File: src/rtl/fifo_pkg.sv
// Shared definitions for the async FIFO read-side blocks: handshake defaults,
// a constant-safe clog2 and the contiguous lane-keep mask helper.
package fifo_pkg;

  localparam int unsigned DefDSize = 8;
  localparam int unsigned DefRatio = 4;
  localparam int unsigned MaxRatio = 32;

  function automatic int unsigned clog2(input int unsigned n);
    int unsigned r;
    r = 0;
    while ((64'd1 << r) < 64'(n)) begin
      r++;
    end
    return r;
  endfunction

  // Lanes [cnt-1:0] set, clipped to ratio; callers slice the low RATIO bits.
  function automatic logic [MaxRatio-1:0] keep_mask(input int unsigned cnt,
                                                    input int unsigned ratio);
    logic [MaxRatio-1:0] m;
    m = '0;
    for (int unsigned i = 0; i < MaxRatio; i++) begin
      m[i] = (i < cnt) && (i < ratio);
    end
    return m;
  endfunction

endpackage

File: src/rtl/fifo_idle_timer.sv
// Idle cycle counter: raises hit once TIMEOUT enabled cycles have elapsed since the
// last clear, then restarts. TIMEOUT=0 disables the timer entirely.
module fifo_idle_timer #(
  parameter int unsigned TIMEOUT = 8,
  parameter int unsigned T_SIZE  = 4
) (
  input  logic clk_i,
  input  logic rst_ni,
  input  logic clear_i,
  input  logic enable_i,
  output logic hit_o
);

  localparam logic [T_SIZE-1:0] Limit = T_SIZE'(TIMEOUT);

  logic [T_SIZE-1:0] cnt_q, cnt_d;

  assign hit_o = (TIMEOUT != 0) && (cnt_q == Limit);

  always_comb begin
    cnt_d = cnt_q;
    if (clear_i || hit_o) begin
      cnt_d = '0;
    end else if (enable_i) begin
      cnt_d = cnt_q + T_SIZE'(1);
    end
  end

  always_ff @(posedge clk_i or negedge rst_ni) begin
    if (!rst_ni) begin
      cnt_q <= '0;
    end else begin
      cnt_q <= cnt_d;
    end
  end

endmodule

File: src/rtl/fifo_rd_packer.sv
// Read-domain FIFO consumer: packs RATIO first-word-fall-through entries little-endian into
// one output word on a valid/ready stream, with flush-on-request and idle-timeout flush.
module fifo_rd_packer
  import fifo_pkg::*;
#(
  parameter int unsigned D_SIZE  = DefDSize,
  parameter int unsigned RATIO   = DefRatio,
  parameter int unsigned TIMEOUT = 8,
  parameter int unsigned T_SIZE  = 4
) (
  input  logic                         i_r_clk,
  input  logic                         i_r_rstn,
  input  logic                         i_empty,
  input  logic [D_SIZE-1:0]            i_r_data,
  output logic                         o_r_inc,
  input  logic                         i_flush,
  output logic [D_SIZE*RATIO-1:0]      o_data,
  output logic [RATIO-1:0]             o_keep,
  output logic                         o_valid,
  input  logic                         i_ready,
  output logic [clog2(RATIO+1)-1:0]    o_lanes
);

  localparam int unsigned CntW  = clog2(RATIO + 1);
  localparam int unsigned WordW = D_SIZE * RATIO;
  localparam logic [CntW-1:0] FullCnt = CntW'(RATIO);

  logic [RATIO-1:0][D_SIZE-1:0] acc_q, acc_d;
  logic [CntW-1:0]              acc_cnt_q, acc_cnt_d;
  logic [WordW-1:0]             data_q, data_d;
  logic [RATIO-1:0]             keep_q, keep_d;
  logic                         valid_q, valid_d;
  logic                         flush_q, flush_d;

  logic                out_free, xfer, pop, acc_nonempty, hit;
  logic [MaxRatio-1:0] keep_full;
  logic [RATIO-1:0]    keep_now;

  assign acc_nonempty = (acc_cnt_q != '0);
  assign out_free     = !valid_q || i_ready;
  assign xfer         = out_free && ((acc_cnt_q == FullCnt) || (flush_q && acc_nonempty));
  assign pop          = !i_empty && ((acc_cnt_q < FullCnt) || xfer);
  assign keep_full    = keep_mask(32'(acc_cnt_q), RATIO);
  assign keep_now     = keep_full[RATIO-1:0];

  assign o_r_inc = pop;
  assign o_data  = data_q;
  assign o_keep  = keep_q;
  assign o_valid = valid_q;
  assign o_lanes = acc_cnt_q;

  fifo_idle_timer #(
    .TIMEOUT (TIMEOUT),
    .T_SIZE  (T_SIZE)
  ) u_idle_timer (
    .clk_i    (i_r_clk),
    .rst_ni   (i_r_rstn),
    .clear_i  (pop || xfer || !acc_nonempty),
    .enable_i (acc_nonempty && !pop && !flush_q),
    .hit_o    (hit)
  );

  // Accumulator: a pop during xfer restarts the word at lane 0.
  always_comb begin
    acc_d     = acc_q;
    acc_cnt_d = acc_cnt_q;
    if (xfer) begin
      acc_cnt_d = '0;
      if (pop) begin
        acc_d[0]  = i_r_data;
        acc_cnt_d = CntW'(1);
      end
    end else if (pop) begin
      for (int unsigned k = 0; k < RATIO; k++) begin
        if (acc_cnt_q == CntW'(k)) begin
          acc_d[k] = i_r_data;
        end
      end
      acc_cnt_d = acc_cnt_q + CntW'(1);
    end
  end

  // Output register; lanes beyond acc_cnt are zeroed so stale data never leaks.
  always_comb begin
    data_d  = data_q;
    keep_d  = keep_q;
    valid_d = valid_q;
    if (xfer) begin
      for (int unsigned k = 0; k < RATIO; k++) begin
        data_d[k*D_SIZE +: D_SIZE] = keep_now[k] ? acc_q[k] : '0;
      end
      keep_d  = keep_now;
      valid_d = 1'b1;
    end else if (valid_q && i_ready) begin
      valid_d = 1'b0;
    end
  end

  // A request arriving with an xfer survives it and applies to the following lanes.
  assign flush_d = i_flush || hit || (flush_q && !xfer && acc_nonempty);

  always_ff @(posedge i_r_clk or negedge i_r_rstn) begin
    if (!i_r_rstn) begin
      acc_q     <= '0;
      acc_cnt_q <= '0;
      data_q    <= '0;
      keep_q    <= '0;
      valid_q   <= 1'b0;
      flush_q   <= 1'b0;
    end else begin
      acc_q     <= acc_d;
      acc_cnt_q <= acc_cnt_d;
      data_q    <= data_d;
      keep_q    <= keep_d;
      valid_q   <= valid_d;
      flush_q   <= flush_d;
    end
  end

endmodule

File: config.mk
export PLATFORM = ihp-sg13g2
export DESIGN_NAME = fifo_rd_packer
export DESIGN_NICKNAME = d
export VERILOG_FILES = /design/src/rtl/fifo_pkg.sv /design/src/rtl/fifo_idle_timer.sv /design/src/rtl/fifo_rd_packer.sv
export SDC_FILE = /design/constraint.sdc
export NUM_CORES = 1
export LEC_CHECK = 0
export ABC_AREA = 1
export BUFFER_PORTS_ARGS = -buffer_cell sg13g2_buf_4
export CORE_MARGIN = 25
export CORE_UTILIZATION = 35
export CTS_CLUSTER_DIAMETER = 40
export DETAILED_ROUTE_END_ITERATION = 8
export SYNTH_ARGS = -nofsm -noshare
export SYNTH_HDL_FRONTEND = slang
export SYNTH_SLANG_ARGS = --single-unit
File: constraint.sdc
create_clock -name i_r_clk -period 1.3 [get_ports i_r_clk]
set_input_delay 0.26 -clock i_r_clk [delete_from_list [all_inputs] [get_ports i_r_clk]]
set_output_delay 0.26 -clock i_r_clk [all_outputs]
set_load 0.01 [all_outputs]
; Word-level counts from Yosys, hierarchy flattened
; Cells that the tools add are included.
[classes]
n_addsub = 2
magnitude_cmp = 5
n_eq_ne = 5
muxes = 15
bitwise = 1
reduce_logical = 32
[op_table]
columns = cell, n
row1 = two-way mux 8 bit, 8
row2 = AND reduction 3 bit, 3
row3 = logical AND 1 bit, 8
row4 = logical OR 1 bit, 8
row5 = two-way mux 4 bit, 2
row6 = nonzero test 2 bit, 4
row7 = == test 3 x 2 -> 1 bit (second input constant), 2
row8 = zero test 1 bit, 6
row9 = less-than comparator 1 x 3 -> 1 bit (first input constant), 2
row10 = less-than comparator 2 x 3 -> 1 bit (first input constant), 2
row11 = two-way mux 3 bit, 2
row12 = adder 4 x 1 -> 4 bit (second input constant), 1
row13 = == test 4 bit (second input constant), 1
row14 = adder 3 x 1 -> 3 bit (second input constant), 1
row15 = == test 3 x 1 -> 1 bit (second input constant), 1
row16 = == test 3 bit (second input constant), 1
row17 = zero test 3 bit, 1
row18 = less-than comparator 3 bit (second input constant), 1
row19 = two-way mux 1 bit, 3
row20 = nonzero test 3 bit, 1
row21 = AND reduction 2 bit, 1
row22 = NOT 1 bit, 1
[totals]
ff_bits = 77
in_bits = 13
output_inout_bits = 41
word_cells = 70

; Longest topological paths before layout
; Gate-level depths: netlist (run 1).
[logic_depth]
ltp_word = 11
mapped_depth = 10
mapped_depth_nobuf = 10

; Hierarchy
; A second synthesis (run 1) with hierarchy kept.
[hier_totals]
hier_cells = 334
hier_area_um2 = 5920.4
[modules_own_cells]
columns = mod, n_inst, cells_each, area_each_um2
row1 = fifo_rd_packer, 1, 305, 5503.1
row2 = fifo_idle_timer, 1, 29, 417.3

; Least setup slack after synthesis (run 1)
; Ideal clock, no wire load.
[synth_path]
path_type = flip-flop to flip-flop
from = register acc_cnt_q[0] (netlist: o_lanes[0])
to = register acc_q[16] (netlist name)
t_arrival_ns = 1.048
t_required_ns = 1.181
path_slack_ns = 0.133
path_stages_with_launch = 10
path_buffers = 0
path_cell_list = dfrbpq_1 -> inv_4 -> nand2_1 -> nand3_1 -> nand2_2 -> nand2_2 -> nor3_2 -> inv_4 -> nand2_1 -> nand2_1
[synth_via]
elab_chain_cells = 7
elab_cells_between_ends = 11
[synth_lines]
columns = element, line_no
row1 = "start, declared", fifo_rd_packer.sv:29  ; logic [CntW-1:0] acc_cnt_q, acc_cnt_d;
row2 = "start signal, assigned", fifo_rd_packer.sv:112  ; acc_cnt_q <= acc_cnt_d;
row3 = "parallel branches: the longest is 6 deep, another holds less-than comparator 3 bit", -
row4 = AND reduction 3 bit (no line) *, -
row5 = "end signal, assigned", fifo_rd_packer.sv:104  ; acc_q <= '0;
row6 = "end signal, assigned", fifo_rd_packer.sv:111  ; acc_q <= acc_d;
row7 = "end, declared", fifo_rd_packer.sv:28  ; logic [RATIO-1:0][D_SIZE-1:0] acc_q, acc_d;
; Mark *: on every way between the ends.
; A chain may end at the register's enable or synchronous reset.

; Worst setup path in the final report (run 1)
[layout_path]
from = register acc_cnt_q[1] (netlist: o_lanes[1])
to = output o_r_inc
[layout_via]
elab_chain_cells = 6
elab_cells_between_ends = 8
[layout_lines]
columns = element, line_no
row1 = "parallel branches: the longest is 4 deep, another holds less-than comparator 3 bit", -
row2 = logical OR 1 bit *, fifo_rd_packer.sv:42  ; assign pop = !i_empty && ((acc_cnt_q < FullCnt) || xfer);
row3 = logical AND 1 bit *, fifo_rd_packer.sv:42
row4 = "end, declared", fifo_rd_packer.sv:15  ; output logic o_r_inc,
; Marked as above.

==> impl_metrics.toml, run 1 <==
[outcome]
run_status = "finished with violations"
violations = "fanout limit"

[floorplan]
fp.dieH_um = 178.8
die-area_um2 = 31970
rows = 33
start_util_pct = 36.32
taps = 0
die_x_um = 178.8
core-area_um2 = 15990
pin_count = 54

[global_routing]
grt_pass1_vias = 2572
overflow = 0
grt_max_degree = 17
antenna_found_initial = 0
grt_util_all_layers_pct = 4.793
grt_pass1_wl_um = 16660

[drt]
route.detailed.drc = 0
wire_per_inst_um = 24.76
firstDrtPassIters = 4
drt_iter0_drc = 70
ant_nets = 0
vias_per_cell = 5.426
wl_um = 10700
vias = 2344

[flow_run]
maxCapViolCount = 0

[hold_path]
hold_path.class = "input pin to register"
hold_path_end = "acc_q[16]"
holdPathStages = 3
hold_start = "i_r_data[0]"

[timing]
drv_fanout = 1
layout_setup_ws_ns = 0.03102
setup_tns_ns = 0
fin_crit_ns = 1.269
finalHoldViolations = 0
rsz0062_at_grt = "true"
finClkSkew_ns = 0.004736
tightest_slew_ns = 0.2748
timing.final.crit_share_pct = 97.61
max-slew-margin-rel_pct = 89.04
fmax_mhz = 788.0
setup_viol = 0
final_max_slew_viol_count = 0

[synthesis]
synthSimpleGateAreaFrac_pct = 17.41
ys_types = 24
ys.flop_type = "dfrbpq_1"
syn_inst = 325
yosysTopAreaCell = "dfrbpq_1"
muxShareOfSynthArea_pct = 2.500
yosysWarnings = 1
ys_top_cells_by_area = "dfrbpq_1, nand2_1, o21ai_1"
synth_common_cells = "nand2_1, dfrbpq_1, o21ai_1, inv_1, nand3_1"
syn_avg_cell_area_um2 = 17.86
synthXorXnorAreaFrac_pct = 0.7500
netlist_area_um2 = 5806
synth_compound_area_share_pct = 7.750
synth_comb_area_leader = "simple AND/OR/NAND/NOR gates"
synth_nets = 338
yosysMostFrequentCell = "nand2_1"
synth-seq-cells = 77
ys_seq_area_share_pct = 64.97
synth_top_area_share_pct = 64.97

[setup_path]
critPathKind = "register to primary output"
critPathLaunchType = "register"
reg2regPathDepth = 11
r2r_end = "acc_q[20]"
crit_path_end_kind = "primary output"
r2r_setup_slack_ns = 0.08
required_ns = 1.04
worst-path-max-fanout = 5
critPathLaunch = "o_lanes[1]"
cp.arrival_ns = 1.01
timing.rr.start = "o_lanes[1]"

[clocking]
clk_pin_slew_ns = 0.03
worstSkewPairLatency_ns = 0.34
htreeDepth = 4
clock_path_buffers = 2
numCtsBuffers = 17
cts_tree = "built"
cts_root_buf = "buf_4"
cts.sinks = 77

[place]
place_inst = 407
routabilityCongestion = 0.5009
hpwl_um = 8588
pre_cts_ws_ns = -0.02887
portBuffers = 53

[final_layout]
syn2layout_area_growth_pct = 25.87
antenna_cells = 0
drive_above_1_share_pct = 24.31
nFillCells = 969
final_cells = 432
nNetsFinal = 444
post-route-util_pct = 45.72

[pwr]
peakVddDrop_v = 0.03436
p_leak_nw = 585.3
finalPower_mw = 8.983
power_density_nw_per_um2 = 1229
[worst max path at each step]
stage / endpoint / slack [ns] / cells past startpoint
after floorplan: acc_q[16] / 0.13 / 9
after global placement: o_data[13] / 0.03 / 8
after detailed placement: o_data[14] / -0.03 / 8
after CTS: acc_q[6] / -0.003 / 10
after global routing: o_r_inc / -0.05 / 8
final: o_r_inc / 0.03 / 8
[cell type report]
cell class / count / area, µm² / share of cell area [%]
Clock inverter: 3 / 16.33 / 0.2234
Clock buffer: 17 / 391.9 / 5.362
Timing Repair Buffer: 99 / 1187 / 16.24
Inverter: 48 / 281.2 / 3.848
Sequential cell: 77 / 3776 / 51.66
Multi-Input combinational cell: 188 / 1657 / 22.67
[cells by family after synthesis]
group,after synthesis
buffers and inverters,60
muxes,8
DFF,77
and+or+nand+nor,128
AOI/OAI and AO/OA,49
xor gates and xnor gates,3
[registers in the layout, indices dropped and copies added (netlist names)]
name / cells
acc_q: 32
o_lanes: 3
o_keep: 4
flush_q: 1
o_valid: 1
u_idle_timer.cnt_q: 4
o_data: 32
[metal layers]
metal   GRT usage (%)  vias to the layer above  wire length (µm)
Metal5              0                        -                 0
Metal4              0                        0                58
Metal1              -                     1294                 -
Metal2          11.75                     1032              5891
Metal3          7.834                       18              4746
[placed cells by master (no fill, tap or decap), types with 3 or more instances in the layout]
cell / synthesis / routed
a21oi_1: 3 / 3
buf_1: 8 / 28
buf_2: 3 / 12
buf_4: 0 / 58
buf_8: 1 / 18
dfrbpq_1: 77 / 75
inv_1: 44 / 46
inv_4: 2 / 3
mux2_1: 8 / 8
nand2_1: 91 / 89
nand2_2: 5 / 7
nand2b_1: 4 / 4
nand3_1: 12 / 12
nor2_1: 7 / 7
o21ai_1: 45 / 45
[per-stage QoR]
stage          area, µm²  hold WS (ns)
2_1_floorplan       5806        0.2654
3_3_place_gp        6815        0.2785
3_5_place_dp        6815        0.2789
4_1_cts             7261       0.09251
5_1_grt             7308       0.07461
6_report            7308        0.1086
[critical path, cell delays in order (launching register included)]
cell	delay [ns]
dfrbpq_2	0.20
inv_2	0.04
nand2_2	0.04
nand2_2	0.03
nand3_1	0.11
nand2_2	0.06
nand2_2	0.06
inv_2	0.05
buf_8	0.07
[where the power goes]
group	internal, mW	switching, mW	total, mW
registers	4.61	0.344	4.95
logic	1.23	1.27	2.49
clock network	0.934	0.605	1.54
[timing repair]
item,CTS,global route
hold buffers,0,0
pin swaps,3,5
setup buffers,3,3
endpoints found under the setup margin,1,50
gates resized for setup,5,11
Note: power is estimated with default switching activity, not from simulation.
==> run 2, diff against run 1 <==
CORE_UTILIZATION = 50   (was 35)
PLACE_DENSITY = 0.74   (was unset)
==> run 2 against run 1 <==
Against the previous run:
- the flow still finishes with violations (fanout limit)
- non-clock buffer count up 6
- sequential cell count stayed put
- via count grew 3.6%
- total power rose by 0.18%
- combinational power hardly changed
- first-iteration DRC count is 77% higher
- critical path depth unchanged
- clock-buffer cell count is the same
- clock skew shrank 0.0011 ns
- cell count grew 1.4%
- fmax about the same
- utilization grew 19 points
- largest cell class unchanged
==> impl_metrics.toml, run 2 (same netlist as run 1, synthesis figures left out) <==
[place]
pre_cts_ws_ns = 0.03953
routabilityCongestion = 0.4912
portBuffers = 53
hpwl_um = 8179

[timing]
tightest_slew_ns = 0.2600
layout_setup_ws_ns = 0.03069
finClkSkew_ns = 0.003586
fin_crit_ns = 1.269
finalHoldViolations = 0
fmax_mhz = 787.8
max-slew-margin-rel_pct = 89.63
setup_viol = 0
rsz0062_at_grt = "true"
drv_fanout = 1
final_max_slew_viol_count = 0
hold_slack_ns = 0.1020
timing.final.crit_share_pct = 97.64

[outcome]
run_status = "finished with violations"
violations = "fanout limit"

[floorplan]
taps = 0
rows = 28
core-area_um2 = 11330
pin_count = 54
fp.dieH_um = 157.8
start_util_pct = 51.25
die-area_um2 = 24890
die_x_um = 157.8

[global_routing]
grt_util_all_layers_pct = 6.249
grt_max_degree = 17
grt_pass1_vias = 2586
antenna_found_initial = 0
overflow = 0
grt_pass1_wl_um = 16820

[drt]
wire_per_inst_um = 24.21
drt_iter0_drc = 124
wl_um = 10600
dr_wl_metal3_um = 4705
wl_metal4_um = 120
vias = 2428
wl_metal2_um = 5777
firstDrtPassIters = 4
route.detailed.drc = 0
vias_per_cell = 5.543
ant_nets = 0

[setup_path]
cp_top_family = "simple AND/OR/NAND/NOR gates"
critPathMaxStageDelay_ns = 0.20
critPathKind = "register to primary output"
cp_num_buf_inv = 3
slowest_stage = "dfrbpq_2"
path_common_cell = "nand2_2"
required_ns = 1.04
cp.arrival_ns = 1.01
path_cells = "inv_2 -> nand2_2 -> nand2_2 -> nand3_1 -> nand2_2 -> nand2_2 -> inv_2 -> buf_8"
critPathLaunchType = "register"
worst-path-max-fanout = 4
crit_path_end_kind = "primary output"

[final_layout]
multi_input_area_um2 = 1653
final_common_cell = "nand2_1"
nFillCells = 567
regArea_um2 = 3776
final_cell_mix = "nand2_1, dfrbpq_1, buf_4, inv_1, o21ai_1"
syn2layout_area_growth_pct = 26.72
antenna_cells = 0
nNetsFinal = 450
drive_above_1_share_pct = 22.83
post-route-util_pct = 64.94

[clocking]
cts-hold-fix-buffers = 0
worstSkewPairLatency_ns = 0.33
cts_tree = "built"
clk_pin_slew_ns = 0.03
cts.sinks = 77
numCtsBuffers = 17
clock_path_buffers = 2
htreeDepth = 4
cts_root_buf = "buf_4"

[pwr]
peakVddDrop_v = 0.02652
p_leak_nw = 297.1
power_density_nw_per_um2 = 1223

[flow_run]
maxCapViolCount = 0

[hold_path]
hold_path.class = "input pin to register"
run 2: cell count changes in the layout (fill, tap and decap cells not counted):
cell	previous run	this run
buf_2	12	6
nand2_2	7	6
buf_4	58	59
buf_8	18	19
buf_1	28	38
inv_2	2	3
nand2_1	89	90
inv_4	3	2
run 2: metal layers:
layer / share of wire, % / GRT usage [%]
Metal5: 0 / 0
Metal2: 54 / 15.36
Metal3: 44 / 10.21
Metal4: 1.1 / 0
run 2: what timing repair did:
action	CTS	global route
setup endpoints to repair	1	41
cloned	0	0
setup buffers	3	5
resized for setup	3	8
pin swaps	1	3
run 2: layout make-up:
class                           count  share of cell area, %
Timing Repair Buffer              105                  16.89
Sequential cell                    77                  51.32
Clock buffer                       17                  5.327
Multi-Input combinational cell    188                  22.47
Clock inverter                      3                 0.2219
Inverter                           48                  3.773
run 2: power by group:
| group | internal [mW] | switching [mW] |
|---|---|---|
| combinational | 1.23 | 1.29 |
| sequential | 4.61 | 0.336 |
| clock | 0.933 | 0.605 |
run 2: worst reg2reg max path, stage by stage, from the launching register on:
cell,delay [ns]
dfrbpq_2,0.20
nor2_2,0.06
nand2_1,0.07
nand3_1,0.07
buf_1,0.11
buf_2,0.12
nand4_1,0.14
buf_8,0.13
buf_2,0.09
o21ai_1,0.09
run 2: worst paths after layout:
kind	slack, ns	cells past startpoint	endpoint	start
worst min-delay path	0.10	3	flush_q	i_flush
worst max-delay path	0.03	8	o_r_inc	o_lanes[1]
worst min register to register	0.29	2	acc_q[20]	acc_q[20]
min in group asynchronous	0.14	1	u_idle_timer.cnt_q[1]	i_r_rstn
worst max register to register	0.09	9	acc_q[27]	o_lanes[1]
max in group asynchronous	0.76	3	o_data[14]	i_r_rstn
run 2: per-stage QoR:
stage | power (mW) | TNS, ns | area [µm²] | instances
floorplan | 6.220 | 0 | 5806 | 325
global placement | 7.361 | 0 | 6858 | 410
detailed placement | 7.431 | 0 | 6858 | 410
CTS | 9.013 | 0 | 7294 | 433
global route | 9.528 | -0.07489 | 7357 | 438
finish | 9.000 | 0 | 7357 | 438
==> run 3, diff against run 2 <==
CTS_BUF_LIST = sg13g2_buf_8   (was unset)
==> run 3 against run 2 <==
Against the previous run:
- the run still ends with fanout limit unresolved
- critical path depth unchanged
- wire length is 0.88% lower
- first-iteration DRC count grew 9.7%
- fmax increased by 4.7%
- hold slack improved by 0.11 ns
- sequential cell count stayed put
- combinational power barely moved
- via count up 0.25%
- clock-buffer cell count unchanged
- utilization hardly changed
- sequential share of layout area about the same
- largest power group unchanged
==> impl_metrics.toml, run 3 (same netlist as run 1, synthesis figures left out) <==
[global_routing]
grt_pass1_wl_um = 16750
grt_max_degree = 17
grt_util_all_layers_pct = 6.229
grt_pass1_vias = 2573
overflow = 0
antenna_found_initial = 0

[pwr]
peakVddDrop_v = 0.01159
p_leak_nw = 297.9
power_density_nw_per_um2 = 1224

[setup_path]
worst-path-max-fanout = 7
critPathLaunchType = "register"
slowest_stage = "dfrbpq_2"
path_cells = "nor2_2 -> nand2_1 -> nand3_1 -> buf_2 -> buf_2 -> buf_1 -> buf_2 -> mux2_1"
timing.rr.start = "o_lanes[1]"
r2r_setup_slack_ns = 0.09
cp_top_family = "buffers and inverters"
reg2regPathDepth = 8
critPathMaxStageDelay_ns = 0.21
cp.arrival_ns = 1.32
crit_path_end_kind = "register"
required_ns = 1.41
r2r_end = "o_data[5]"
cp_num_buf_inv = 4
path_common_cell = "buf_2"
critPathKind = "register to register"

[timing]
drv_fanout = 1
final_max_slew_viol_count = 0
max-slew-margin-rel_pct = 89.76
fin_crit_ns = 1.212
setup_viol = 0
tightest_slew_ns = 0.2567
fmax_mhz = 825.2
finalHoldViolations = 0
finClkSkew_ns = 0.003431
setup_tns_ns = 0
timing.final.crit_share_pct = 93.22
rsz0062_at_grt = "false"

[final_layout]
nFillCells = 561
multi_input_area_um2 = 1653
nNetsFinal = 451
final_cell_mix = "nand2_1, dfrbpq_1, buf_4, inv_1, o21ai_1"
fin_area_um2 = 7359
regArea_um2 = 3776
drive_above_1_share_pct = 22.78
syn2layout_area_growth_pct = 26.75
antenna_cells = 0
final_common_cell = "nand2_1"

[clocking]
cts.sinks = 77
worstSkewPairLatency_ns = 0.23
clk_pin_slew_ns = 0.03
htreeDepth = 4
numCtsBuffers = 17
clock_path_buffers = 2
cts-hold-fix-buffers = 0
cts_root_buf = "buf_8"
cts_tree = "built"

[place]
placed_area_um2 = 6858
portBuffers = 53
routabilityCongestion = 0.4912
hpwl_um = 8179

[floorplan]
taps = 0
pin_count = 54
core-area_um2 = 11330
start_util_pct = 51.25
fp.dieH_um = 157.8
rows = 28
die-area_um2 = 24890
die_x_um = 157.8

[drt]
firstDrtPassIters = 4
route.detailed.drc = 0
wl_um = 10510
wire_per_inst_um = 23.94
drt_iter0_drc = 136
vias_per_cell = 5.544
ant_nets = 0
vias = 2434

[hold_path]
hold_path_end = "flush_q"
hold_start = "i_flush"
hold_path.class = "input pin to register"
holdPathStages = 3

[outcome]
violations = "fanout limit"
run_status = "finished with violations"

[flow_run]
maxCapViolCount = 0
[run 3: changes by cell type in the layout (fill, tap and decap cells not counted), sizes merged]
cell,change
buf,+1
[run 3: timing repair]
action | 4_1_cts | 5_1_grt
setup buffers | 1 | 8
pin swaps | 1 | 2
hold endpoints to repair | 0 | 0
resized for setup | 0 | 9
setup endpoints to repair | 1 | 51
[run 3: layout make-up]
cell class,instances,area share [%]
Multi-Input combinational cell,188,22.46
Clock buffer,17,5.449
Sequential cell,77,51.31
Inverter,48,3.748
Timing Repair Buffer,106,16.81
Clock inverter,3,0.2219
[run 3: through the flow]
stage	util [%]	hold slack [ns]	power, mW	cells	setup WS, ns
2_1_floorplan	-	0.2654	6.220	325	0.1327
3_3_place_gp	60.54	0.2760	7.361	410	0.04265
3_5_place_dp	60.54	0.2782	7.431	410	0.03953
4_1_cts	64.29	0.1989	9.024	431	0.009153
5_1_grt	64.96	0.1994	9.525	439	0.006636
6_report	64.96	0.2105	9.005	439	0.08815
[run 3: worst max-delay path by stage]
stage / to / startpoint / slack, ns / cells past startpoint
after floorplan: acc_q[16] / o_lanes[0] / 0.13 / 9
after global placement: o_data[5] / i_ready / 0.04 / 7
after detailed placement: acc_q[19] / i_ready / 0.04 / 9
after CTS: o_r_inc / o_lanes[1] / 0.009 / 8
after global routing: acc_q[22] / o_lanes[1] / 0.007 / 11
final: o_data[5] / o_lanes[1] / 0.09 / 8
[run 3: per-layer routing]
| metal | wire [µm] | up-vias | global-route usage (%) |
|---|---|---|---|
| Metal4 | 193 | 0 | 0 |
| Metal2 | 5628 | 1094 | 15.31 |
| Metal1 | - | 1314 | - |
| Metal5 | 0 | - | 0 |
| Metal3 | 4688 | 26 | 10.18 |
[run 3: worst reg2reg max path, stage by stage (launching register included)]
cell      delay (ns)
dfrbpq_2        0.21
nor2_2          0.08
nand2_1         0.07
nand3_1         0.07
buf_2           0.10
buf_2           0.10
buf_1           0.14
buf_2           0.16
mux2_1          0.17
[run 3: where the power goes]
group	internal [mW]	total (mW)	switching (mW)
clock network	0.957	1.56	0.606
registers	4.61	4.95	0.337
logic	1.21	2.50	1.29
total	6.78	9.01	2.23
